$ cat src/rtl/mem_arbiter.sv
// -----------------------------------------------------------------------------
// mem_arbiter
// Two-port arbiter in front of a single-port synchronous memory. The loader
// port wins by default; after MAX_BURST consecutive loader grants taken while
// the core is waiting, the core is given exactly one forced turn. Grants are
// combinational, so every granted access completes in the cycle it is
// granted. Read data comes back one cycle later, and the valid flag goes to
// whichever port issued the read.
//
// Ports
//   clk, nrst                    clock, synchronous active-low reset
//   core_req/wre/ad/din          core access request (write when wre=1)
//   core_gnt, core_stall         core access issued / core waiting this cycle
//   core_rvalid, core_rdata      core read data, one cycle after a read grant
//   ld_req/wre/ad/din            loader access request
//   ld_gnt, ld_rvalid, ld_rdata  loader grant and read return
//   mem_ce/wre/ad/din            single-port memory drive
//   mem_dout                     memory read data (registered inside memory)
// -----------------------------------------------------------------------------
module mem_arbiter #(
   parameter int MAX_BURST = 4
) (
   input  logic        clk,
   input  logic        nrst,
   input  logic        core_req,
   input  logic        core_wre,
   input  logic [7:0]  core_ad,
   input  logic [31:0] core_din,
   output logic        core_gnt,
   output logic        core_stall,
   output logic        core_rvalid,
   output logic [31:0] core_rdata,
   input  logic        ld_req,
   input  logic        ld_wre,
   input  logic [7:0]  ld_ad,
   input  logic [31:0] ld_din,
   output logic        ld_gnt,
   output logic        ld_rvalid,
   output logic [31:0] ld_rdata,
   output logic        mem_ce,
   output logic        mem_wre,
   output logic [7:0]  mem_ad,
   output logic [31:0] mem_din,
   input  logic [31:0] mem_dout
);

   localparam logic [3:0] MaxBurst = 4'(MAX_BURST);

   typedef enum logic [1:0] {
      IDLE,   // no grant last cycle
      LOAD,   // loader granted last cycle
      CORE,   // core granted last cycle
      FORCE   // core owed a turn after a full loader burst
   } arbState;

   arbState    state;
   arbState    nextState;
   logic [3:0] burstCnt;
   logic [3:0] burstNext;
   logic [1:0] rdOwner;   // {core read, loader read} issued last cycle
   logic       coreGnt;
   logic       ldGnt;

   // ---------------------------------------------------------------------------
   // Grant decision. Reset masks every grant so nothing reaches the memory.
   // ---------------------------------------------------------------------------
   always_comb begin
      // NOTE: every signal assigned in a combinational block gets a default
      // first, so no path through the if/else leaves it unassigned (a latch).
      coreGnt = 1'b0;
      ldGnt   = 1'b0;
      if (nrst) begin
         if (state == FORCE && core_req) begin
            coreGnt = 1'b1;
         end else if (ld_req) begin
            ldGnt = 1'b1;
         end else if (core_req) begin
            coreGnt = 1'b1;
         end
      end
   end

   // ---------------------------------------------------------------------------
   // Burst counter and next state. FORCE is entered on the edge where the
   // counter reaches MAX_BURST, so the core gets its grant in the very next
   // cycle (L x MAX_BURST, then C).
   // ---------------------------------------------------------------------------
   always_comb begin
      burstNext = burstCnt;
      if (!core_req || coreGnt) begin
         burstNext = 4'd0;
      end else if (ldGnt && burstCnt != MaxBurst) begin
         burstNext = burstCnt + 4'd1;
      end

      nextState = IDLE;
      if (state == FORCE) begin
         nextState = coreGnt ? CORE : IDLE;
      end else if (core_req && burstNext == MaxBurst) begin
         nextState = FORCE;
      end else if (ldGnt) begin
         nextState = LOAD;
      end else if (coreGnt) begin
         nextState = CORE;
      end
   end

   always_ff @(posedge clk) begin
      // NOTE: registers take non-blocking assignments so every flop samples
      // values from before the edge, regardless of statement order.
      if (!nrst) begin
         state    <= IDLE;
         burstCnt <= 4'd0;
         rdOwner  <= 2'b00;
      end else begin
         state    <= nextState;
         burstCnt <= burstNext;
         rdOwner  <= {coreGnt & ~core_wre, ldGnt & ~ld_wre};
      end
   end

   // ---------------------------------------------------------------------------
   // Memory drive: taken from the granted port, all zero when idle.
   // ---------------------------------------------------------------------------
   always_comb begin
      mem_wre = 1'b0;
      mem_ad  = 8'd0;
      mem_din = 32'd0;
      if (coreGnt) begin
         mem_wre = core_wre;
         mem_ad  = core_ad;
         mem_din = core_din;
      end else if (ldGnt) begin
         mem_wre = ld_wre;
         mem_ad  = ld_ad;
         mem_din = ld_din;
      end
   end

   assign mem_ce     = coreGnt | ldGnt;
   assign core_gnt   = coreGnt;
   assign ld_gnt     = ldGnt;
   assign core_stall = nrst & core_req & ~coreGnt;

   // rdOwner still holds last cycle's read during the first reset cycle;
   // gating with nrst drops that pending return immediately.
   assign core_rvalid = nrst & rdOwner[1];
   assign ld_rvalid   = nrst & rdOwner[0];
   assign core_rdata  = mem_dout;
   assign ld_rdata    = mem_dout;

endmodule

$ cat config.mk
export PLATFORM = ihp-sg13g2
export DESIGN_NAME = mem_arbiter
export DESIGN_NICKNAME = d
export VERILOG_FILES = /design/src/rtl/mem_arbiter.sv
export SDC_FILE = /design/constraint.sdc
export NUM_CORES = 1
export LEC_CHECK = 0
export ABC_AREA = 0
export BUFFER_PORTS_ARGS = -buffer_cell sg13g2_buf_2
export CELL_PAD_IN_SITES_DETAIL_PLACEMENT = 0
export CELL_PAD_IN_SITES_GLOBAL_PLACEMENT = 1
export CORE_UTILIZATION = 18
export CTS_CLUSTER_SIZE = 7
export DETAILED_ROUTE_END_ITERATION = 7
export PLACE_DENSITY_LB_ADDON = 0.1
export SETUP_SLACK_MARGIN = 0.1
export SYNTH_ARGS = -nofsm -noshare
export SYNTH_HDL_FRONTEND = slang
export SYNTH_SLANG_ARGS = --single-unit
$ cat constraint.sdc
create_clock -name clk -period 1.5 [get_ports clk]
set_clock_uncertainty 0.15 [all_clocks]
set_input_delay 0.15 -clock clk [delete_from_list [all_inputs] [get_ports clk]]
set_output_delay 0.15 -clock clk [all_outputs]
set_load 0.1 [all_outputs]
# Yosys cells after proc, flatten, opt, wreduce, memory -nomap -nowiden
# Cells that the tools add are included.
[totals]
ff_bits = 8
latch_bits = 0
ramBits = 0
rom_bits = 0
output_inout_bits = 111
memories = 0
[classes]
add_sub_neg = 1
multipliers = 0
div = 0
n_lt_le_gt_ge = 0
eq_ne = 3
shift = 0
mux = 19
bitwise_logic = 10
n_reduce_logical = 5
[ops]
columns = ["op", "count"]
rows = [
  ["2-to-1 mux 32 bit", 2],
  ["2-to-1 mux 8 bit", 2],
  ["2-to-1 mux 1 bit", 9],
  ["2-to-1 mux 2 bit", 4],
  ["2-to-1 mux 4 bit", 2],
  ["bitwise AND 1 bit", 6],
  ["adder 4 x 1 -> 4 bit (second input constant)", 1],
  ["== test 4 x 3 -> 1 bit (second input constant)", 1],
  ["inequality test 4 x 3 -> 1 bit (second input constant)", 1],
  ["logical AND 1 bit", 3],
  ["inverter 1 bit", 3],
  ["== test 2 bit (second input constant)", 1],
  ["zero test 1 bit", 1],
  ["logical OR 1 bit", 1],
  ["OR 1 bit", 1],
]

# Depth between registers and ports, before layout
# Gate-level depths: netlist of run 1.
[depth]
ltp_word = 11
ltp_mapped = 5
depth_no_buf = 4

# Worst setup path after synthesis of run 1
# OpenSTA, ideal clock, no wires.
[synth_path]
path_kind = "register to output"
start = "register state[1]"
end = "output port mem_ad[0]"
arrival_time_ns = 1.075
slack_ns = 0.125
stages_incl_launch_ff = 6
cell_sequence = "dfrbpq_1 > nand2_1 > a21oi_2 > buf_2 > a22oi_1 > inv_1"
[synth_via]
elab_cells_between_ends = 8
cone_classes = "eq/ne: 1; mux: 6; reduce/logical: 1"
[synth_rtl]
columns = ["element", "line", "source"]
rows = [
  ["start, declared", "56", "arbState state;"],
  ["start signal, assigned", "116", "state <= nextState;"],
  ["== test 2 bit", "73", "if (state == FORCE && core_req) begin"],
  ["logical AND 1 bit", "73", ""],
  ["2-to-1 mux 1 bit", "73", ""],
  ["2-to-1 mux 1 bit", "72", "if (nrst) begin"],
  ["net core_gnt", "29", "output logic core_gnt,"],
  ["2-to-1 mux 8 bit", "129", "if (coreGnt) begin"],
  ["end, declared", "42", "output logic [7:0] mem_ad,"],
]
# The timed path passes the listed nets, and every way through them passes these cells.

# Worst setup path in the final report of run 1
[layout_path]
start = "register state[0]"
end = "output port mem_din[25]"
[layout_via]
elab_chain_len = 6
elab_cells_between_ends = 8
cone_classes = "eq/ne: 1; mux: 6; reduce/logical: 1"
[layout_lines]
columns = ["element", "line", "source"]
rows = [
  ["== test 2 bit (*)", "73", ""],
  ["logical AND 1 bit (*)", "73", ""],
  ["2-to-1 mux 1 bit", "73", ""],
  ["2-to-1 mux 1 bit", "72", ""],
  ["2-to-1 mux 32 bit", "133", "end else if (ldGnt) begin"],
  ["2-to-1 mux 32 bit (*)", "129", ""],
  ["end, declared", "43", "output logic [31:0] mem_din,"],
]
# Every way passes the cells marked *; elsewhere a longest branch is shown, timed or not.

==> summary by stage, run 1 <==
Synth
The number of unique standard cell types used by synthesis is 25. The flip-flop and latch count after synthesis is 8. In this run the biggest area consumer among cell types represents 23.4% of the synthesized area. Sorting the synthesized cells by area gives the leading types as buf_1, a22oi_1, dfrbpq_1. The number of warnings reported in the yosys synthesis log is 1. After synthesis, flip-flops and latches occupy 19.7% of the total area. In the synthesized netlist the dominant register cell turns out to be dfrbpq_1.

Summed over all instances, the cell type with the most area after synthesis is buf_1. In this run the cell area of the synthesized design comes to 1990 um^2. The average cell area after synthesis is 10.1 um^2. Synthesis handed over a netlist of 198 instances.

Setup path
On the critical path, the stage with the largest delay is an instance of dfrbpq_1. The worst setup path is captured at an output pin. The worst setup path is of the reg2out kind. The worst path arrival time is 1.02 ns.

The worst setup path is launched from a flop. The top cell family by delay on the critical path is buffers and inverters. The worst endpoint required time is 1.20 ns. The critical path goes through and3_2 > nor2_2 > buf_8 > buf_2 > a22oi_1 > inv_1 > buf_4. The count of buffering cells on the critical path with inverters included is 4. Of all nets on the critical path, the largest fanout is 8. The delay of the slowest cell on the worst path is 0.18 ns.

STA
For this run, the top clock speed supported by timing is 756 MHz. The final critical delay including setup and external delays is 1.32 ns. In the finished design, the share of the clock period the worst path needs comes to 88.1%. The number of slew-limit violations in the final report came to 0. The max-fanout violation count is 0. The total count of hold-check failures in the final report came to 0. After routing, the total negative slack on setup checks comes to 0 ns. The setup slack of the critical path after layout is 0.178 ns. Setup repair after global routing could not meet its margin everywhere.

Setup violations remaining at the end of the flow were counted as 0. The worst slew margin relative to its limit is 90.7%. The slew at the pin closest to its max-slew limit is 0.234 ns.

Layout
The design area is 4160 um^2. The proportion of layout cells with a drive suffix above 1 is 60.6%. The core utilization of the finished layout is 38.9%.

The diode insertion count for antenna repair is 0. Leaving out fill and tap cells, the most frequent cell in the layout is buf_2. In the layout the commonest cells are buf_2, a22oi_1, buf_16, inv_1, inv_2. Relative to the synthesized area, the layout overhead comes to 109%. The final layout net count is 409.

Global routing
The number of global-route vias before repair is 1,419. The global-route wire length before repair is 11,100 um. The total global routing track utilization is 5.15%. The remaining global-route overflow is 0. The largest net degree at the start of global routing is 9.

The number of antenna violations at the first check in global routing is 0.

Power
Summing internal, switching and leakage power gives 1.08 mW. The power density over cell area is 260 nW/um^2. The static leakage is 460 nW. The maximum vdd ir drop is 1.45 mV.

Routing
For this block, the via count after detailed routing is 1,365. The overall routed net length is 7860 um. After detailed routing, the number of remaining DRC violations is 0. The detail route stage leaves a number of antenna-violating nets equal to 0. The via density per instance is 4.72. The number of iterations in the first detailed-routing pass is 4. The number of DRC markers after the initial detailed-route iteration is 55. The final routed wire length divided by cell count is 27.2 um.

Floorplan
The initial cell density of the core is 18.6%. For this design the top-level I/O count stands at 229. The die is 140 um wide. The placeable core area is 10,700 um^2.

The floorplan has 27 rows. The floorplan die area is 19,600 um^2. The tap cell count is 0.

The die is 140 um tall.

Placement
The placed cell area is 3890 um^2. At the end of routability-driven placement, the weighted congestion stood at 0.542. The final HPWL from detailed placement is 7130 um.

The worst setup timing slack at the placement stage is 0.142 ns. Input and output buffers added on the ports amount to 132.

Clock network
For this design, the sink count on the clock tree is 8. The buffer depth of the longest clock path is 2. The TritonCTS clock tree is built. The cell at the root of the clock tree is buf_4. The worst-skew pair later-pin latency is 0.16 ns. In this run the number of H-tree levels came out at 1. The number of buffers created by CTS is 3. The clock transition at the registers of the reported paths is 0.03 ns.

Flow run
Max-cap violations in this run came to 0.

Worst hold path
The path class of the tightest hold or removal check is in2reg.

Status
The run finished with clean final reports.
[power by group]
part / internal (mW) / switching, mW
sequential: 0.294 / 0.00117
clock: 0.0730 / 0.0452
combinational: 0.299 / 0.368
[logic make-up (layout without fill, tap and decap cells)]
logic type	Yosys count	in the layout	synth area share [%]
buffers and inverters	118	202	42.5
AOI/OAI and AO/OA	47	47	25.4
and+or+nand+nor	21	21	9.67
DFF	8	8	19.7
xor gates and xnor gates	2	2	1.46
other	1	8	0.365
muxes	1	1	0.912
[cell usage after synthesis, types with 2 or more instances]
master,count
a22oi_1,41
and2_1,2
buf_1,64
buf_2,4
buf_8,4
dfrbpq_1,8
inv_1,46
nand2_1,4
nor2_1,4
nor3_1,2
o21ai_1,4
xnor2_1,2
[flip-flops by register name, indices dropped and copies added, names as in the netlist]
signal	flops
burstCnt	4
rdOwner	2
state	2
[final cells by class]
cell class	instances	area (um^2)
sequential	8	392
timing repair buffer	153	2630
clock buffer	3	43.5
tie	8	58.1
fill	704	6520
inverter	46	290
multi-input combinational	71	746
[path summary, 6_finish.rpt]
check / start / end / slack [ns] / depth (start not counted)
worst max-delay path: state[0] / mem_din[25] / 0.18 / 7
worst min-delay path: nrst / rdOwner[0] / 0.07 / 3
worst max register to register: state[0] / state[1] / 0.45 / 5
worst min register to register: burstCnt[2] / burstCnt[2] / 0.18 / 2
[worst reg2reg max path: cells and delay by family, from the launching register on]
family / cells / stage delay [ns]
AND/OR/NAND/NOR: 2 / 0.23
flip-flops: 1 / 0.18
buffers and inverters: 1 / 0.08
multiplexers: 1 / 0.20
AO/OA/AOI/OAI: 1 / 0.08
[metal layers]
layer	vias up	global-route usage [%]	wire, um
Metal5	-	0	0
Metal4	0	0.0475	57
Metal3	13	8.04	3460
Metal2	597	13.1	4340
Metal1	755	-	-
[stage by stage]
| stage | cells | hold WS [ns] |
|---|---|---|
| 6_report | 289 | 0.0696 |
| 3_3_place_gp | 281 | 0.149 |
| 4_1_cts | 286 | 0.0740 |
| 3_5_place_dp | 281 | 0.148 |
| 5_1_grt | 289 | 0.0937 |
| 2_1_floorplan | 205 | 0.0559 |
[repair_timing]
item	CTS	global route
resized for setup	25	18
setup buffers	0	3
hold buffers	2	0
endpoints found under the hold margin	2	0
pin swaps	1	10
endpoints found under the setup margin	25	40
Power figures use the tool's default switching activity.
==> run 2, diff against run 1 <==
--- a/config.mk
+++ b/config.mk
@@ -9,7 +9,7 @@
 export BUFFER_PORTS_ARGS = -buffer_cell sg13g2_buf_2
 export CELL_PAD_IN_SITES_DETAIL_PLACEMENT = 0
 export CELL_PAD_IN_SITES_GLOBAL_PLACEMENT = 1
-export CORE_UTILIZATION = 18
+export CORE_UTILIZATION = 15
 export CTS_CLUSTER_SIZE = 7
 export DETAILED_ROUTE_END_ITERATION = 7
 export PLACE_DENSITY_LB_ADDON = 0.1
==> constraint.sdc (replaced) <==
create_clock -name clk -period 1.2 [get_ports clk]
set_clock_uncertainty 0.15 [all_clocks]
set_input_delay 0.12 -clock clk [delete_from_list [all_inputs] [get_ports clk]]
set_output_delay 0.12 -clock clk [all_outputs]
set_load 0.1 [all_outputs]
==> run 2 against run 1 <==
Net effect: critical path depth did not move; the flow now finishes with violations (setup timing); critical path type unchanged; final cell count rose by 4.2%; largest cell class unchanged; utilization fell by 0.24 points; count of clock-buffer cells in the layout did not move.
==> summary by stage, run 2 (same netlist as run 1, synthesis figures left out) <==
Layout
In the layout the commonest cells are buf_2, buf_16, a22oi_1, inv_2, buf_8. The register with the most flip-flops is burstCnt. The area overhead of the layout relative to synthesis is 153%. The diode insertion count for antenna repair came to 0 (unchanged). The flip-flop count of the largest register, all copies and words added came to 4 (unchanged). The final layout net count came to 421 (+2.9%). The proportion of layout cells with a drive suffix above 1 came to 69.4% (+8.9 points).

The largest registers in the layout are burstCnt (4), rdOwner (2), state (2). The most frequent standard cell in the layout excluding fill and tap cells is buf_2.

Setup path
By startpoint and endpoint, the worst setup path is classified as reg2out. The top fanout value on the critical path is 7 (-1). The nature of the critical path endpoint is an output pin. The critical path startpoint category is a flop. The worst path arrival time is 1.02 ns (about the same). The worst endpoint required time is 0.93 ns (-0.27 ns).

Floorplan
The horizontal extent of the die is 150 um (+7.2%). The top-level port count was 229 (unchanged). The tap cell count came to 0 (unchanged). The initial cell density of the core is 15.3% (-3.3 points). The floorplan die area is 22,600 um^2 (+15%).

The die height is 150 um (+7.2%). The placeable core area is 13,000 um^2 (+22%). The number of core rows is 30 (+11%).

Power
The combinational power share is 64.9% (+3.2 points). The clock group share of total power was 10.4% (-0.6 points). The switching part of the total power is 36.9% (-1.4 points). The sequential cell fraction of total power is 24.7% (-2.6 points). The maximum vdd ir drop was 2.65 mV (+83%). The cell-internal power was 0.947 mW (+42%). The reported net switching power is 0.555 mW (+34%). The power density over cell area is 298 nW/um^2 (+15%). The static leakage is 582 nW (+26%).

Routing
The detailed-route via count came to 1,424 (+4.3%). The overall routed net length was 8390 um (+6.7%). The post-detailed-route count of antenna-violating nets was 0 (unchanged). The final routed wire length divided by cell count is 27.9 um (+2.5%). The wire length on Metal4 is 111 um (+95%). The count of unresolved DRC violations after routing is 0 (unchanged). The via density per instance came to 4.73 (+0.16%). The number of iterations in the first detailed-routing pass was 4 (unchanged). The wire length on Metal3 is 4080 um (+18%). The number of DRC markers after the initial detailed-route iteration is 38 (-31%). The Metal2 wire length came to 4200 um (-3.4%).

Global routing
The total global routing track utilization is 4.67% (-0.49 points). The number of global-route vias before repair came to 1,574 (+11%). The largest net degree at the start of global routing is 9 (unchanged). The remaining global-route overflow is 0 (unchanged). The global-route wire length before repair is 11,500 um (+4.4%). The number of antenna violations at the first check in global routing is 0 (unchanged).

STA
The final critical delay including setup and external delays is 1.29 ns. The total count of hold-check failures in the final report is 0 (unchanged). The worst slew margin relative to its limit came to 90.9% (+0.27 points). The max-fanout violation count is 0 (unchanged). The final-layout worst hold slack is 0.0901 ns (+0.0206 ns). The number of slew-limit violations in the final report is 0 (unchanged).

Derived from the worst setup path, the maximum achievable clock frequency is 776 MHz. The final setup violation count is 41 (+41). The slew at the pin closest to its max-slew limit is 0.228 ns (-0.00677 ns). The setup slack of the critical path after layout is -0.0893 ns (-0.267 ns).

Setup repair after global routing could not meet its margin everywhere. The post-route clock period utilization is 107%.

Flow run
The number of violations of the max-capacitance limit is 0 (unchanged).

Clock network
The buffer depth of the longest clock path came to 2 (unchanged). The number of buffers created by CTS is 3 (unchanged). The clock sink count came to 8 (unchanged).

The cell at the root of the clock tree is buf_4. The TritonCTS clock tree is built. The clock transition at the registers of the reported paths is 0.04 ns (about the same). The worst-skew pair later-pin latency is 0.16 ns (about the same).

The H-tree depth is 1 (unchanged).

Placement
The worst setup timing slack at the placement stage is -0.0289 ns (-0.171 ns). The final HPWL from detailed placement came to 7480 um (+5.0%). The placer's final routability congestion estimate is 0.506 (-6.7%). The number of port buffers is 132 (unchanged).

Worst hold path
The path class of the tightest hold or removal check is in2out.

Status
The checks that failed: setup timing. The run finished, with violations left.
## run 2: cell types whose count changed in the layout (fill, tap and decap cells not counted), sizes merged
cell  change
buf      +12
## run 2: timing repair
| action | 4_1_cts | 5_1_grt |
|---|---|---|
| gates cloned | 0 | 0 |
| pin swaps | 21 | 31 |
| setup buffers | 6 | 5 |
| hold endpoints to repair | 2 | 0 |
| gates resized for setup | 10 | 27 |
| setup endpoints to repair | 43 | 45 |
| hold buffers | 2 | 0 |
## run 2: metrics by stage
step	setup TNS, ns	instance area, um^2	cells	power, mW	utilization (%)
2_1_floorplan	0	2150	205	1.21	-
3_3_place_gp	-0.0932	4550	285	1.30	35.0
3_5_place_dp	-0.138	4550	285	1.30	35.0
4_1_cts	-3.15	4740	296	1.47	36.4
5_1_grt	-5.04	5030	301	1.56	38.7
6_report	-2.58	5030	301	1.50	38.7
## run 2: power by group through the flow
stage	registers (mW)	clock network (mW)	logic [mW]
CTS	0.369	0.162	0.942
finish	0.371	0.156	0.976
floorplan	0.373	0	0.833
global route	0.371	0.179	1.01
global placement	0.373	0	0.925
detailed placement	0.373	0	0.923
## run 2: final cells by class
class,count,area (um^2)
clock buffer,3,43.5
fill,820,7970
inverter,46,354
multi-input combinational,71,757
sequential,8,396
tie,8,58.1
timing repair buffer,165,3430
## run 2: final timing paths
path	depth (start not counted)	slack, ns	endpoint	startpoint
max reg2reg	6	0.06	state[1]	state[0]
min reg2reg	2	0.18	burstCnt[2]	burstCnt[2]
min	0	0.09	core_rdata[21]	mem_dout[21]
max	7	-0.09	mem_ad[6]	state[0]
## run 2: metal layers
layer | vias up | track usage (%) | share of wire (%)
Metal1 | 784 | - | -
Metal2 | 625 | 10.5 | 50
Metal3 | 15 | 8.28 | 49
Metal4 | 0 | 0.102 | 1.3
Metal5 | - | 0 | 0
## run 2: worst max-delay path, cell delays in order, from the launching register on
cell and delay, ns:
dfrbpq_2 0.19, and3_2 0.15, nor2_2 0.06, buf_8 0.09
buf_8 0.08, a22oi_1 0.14, inv_4 0.06, buf_16 0.09
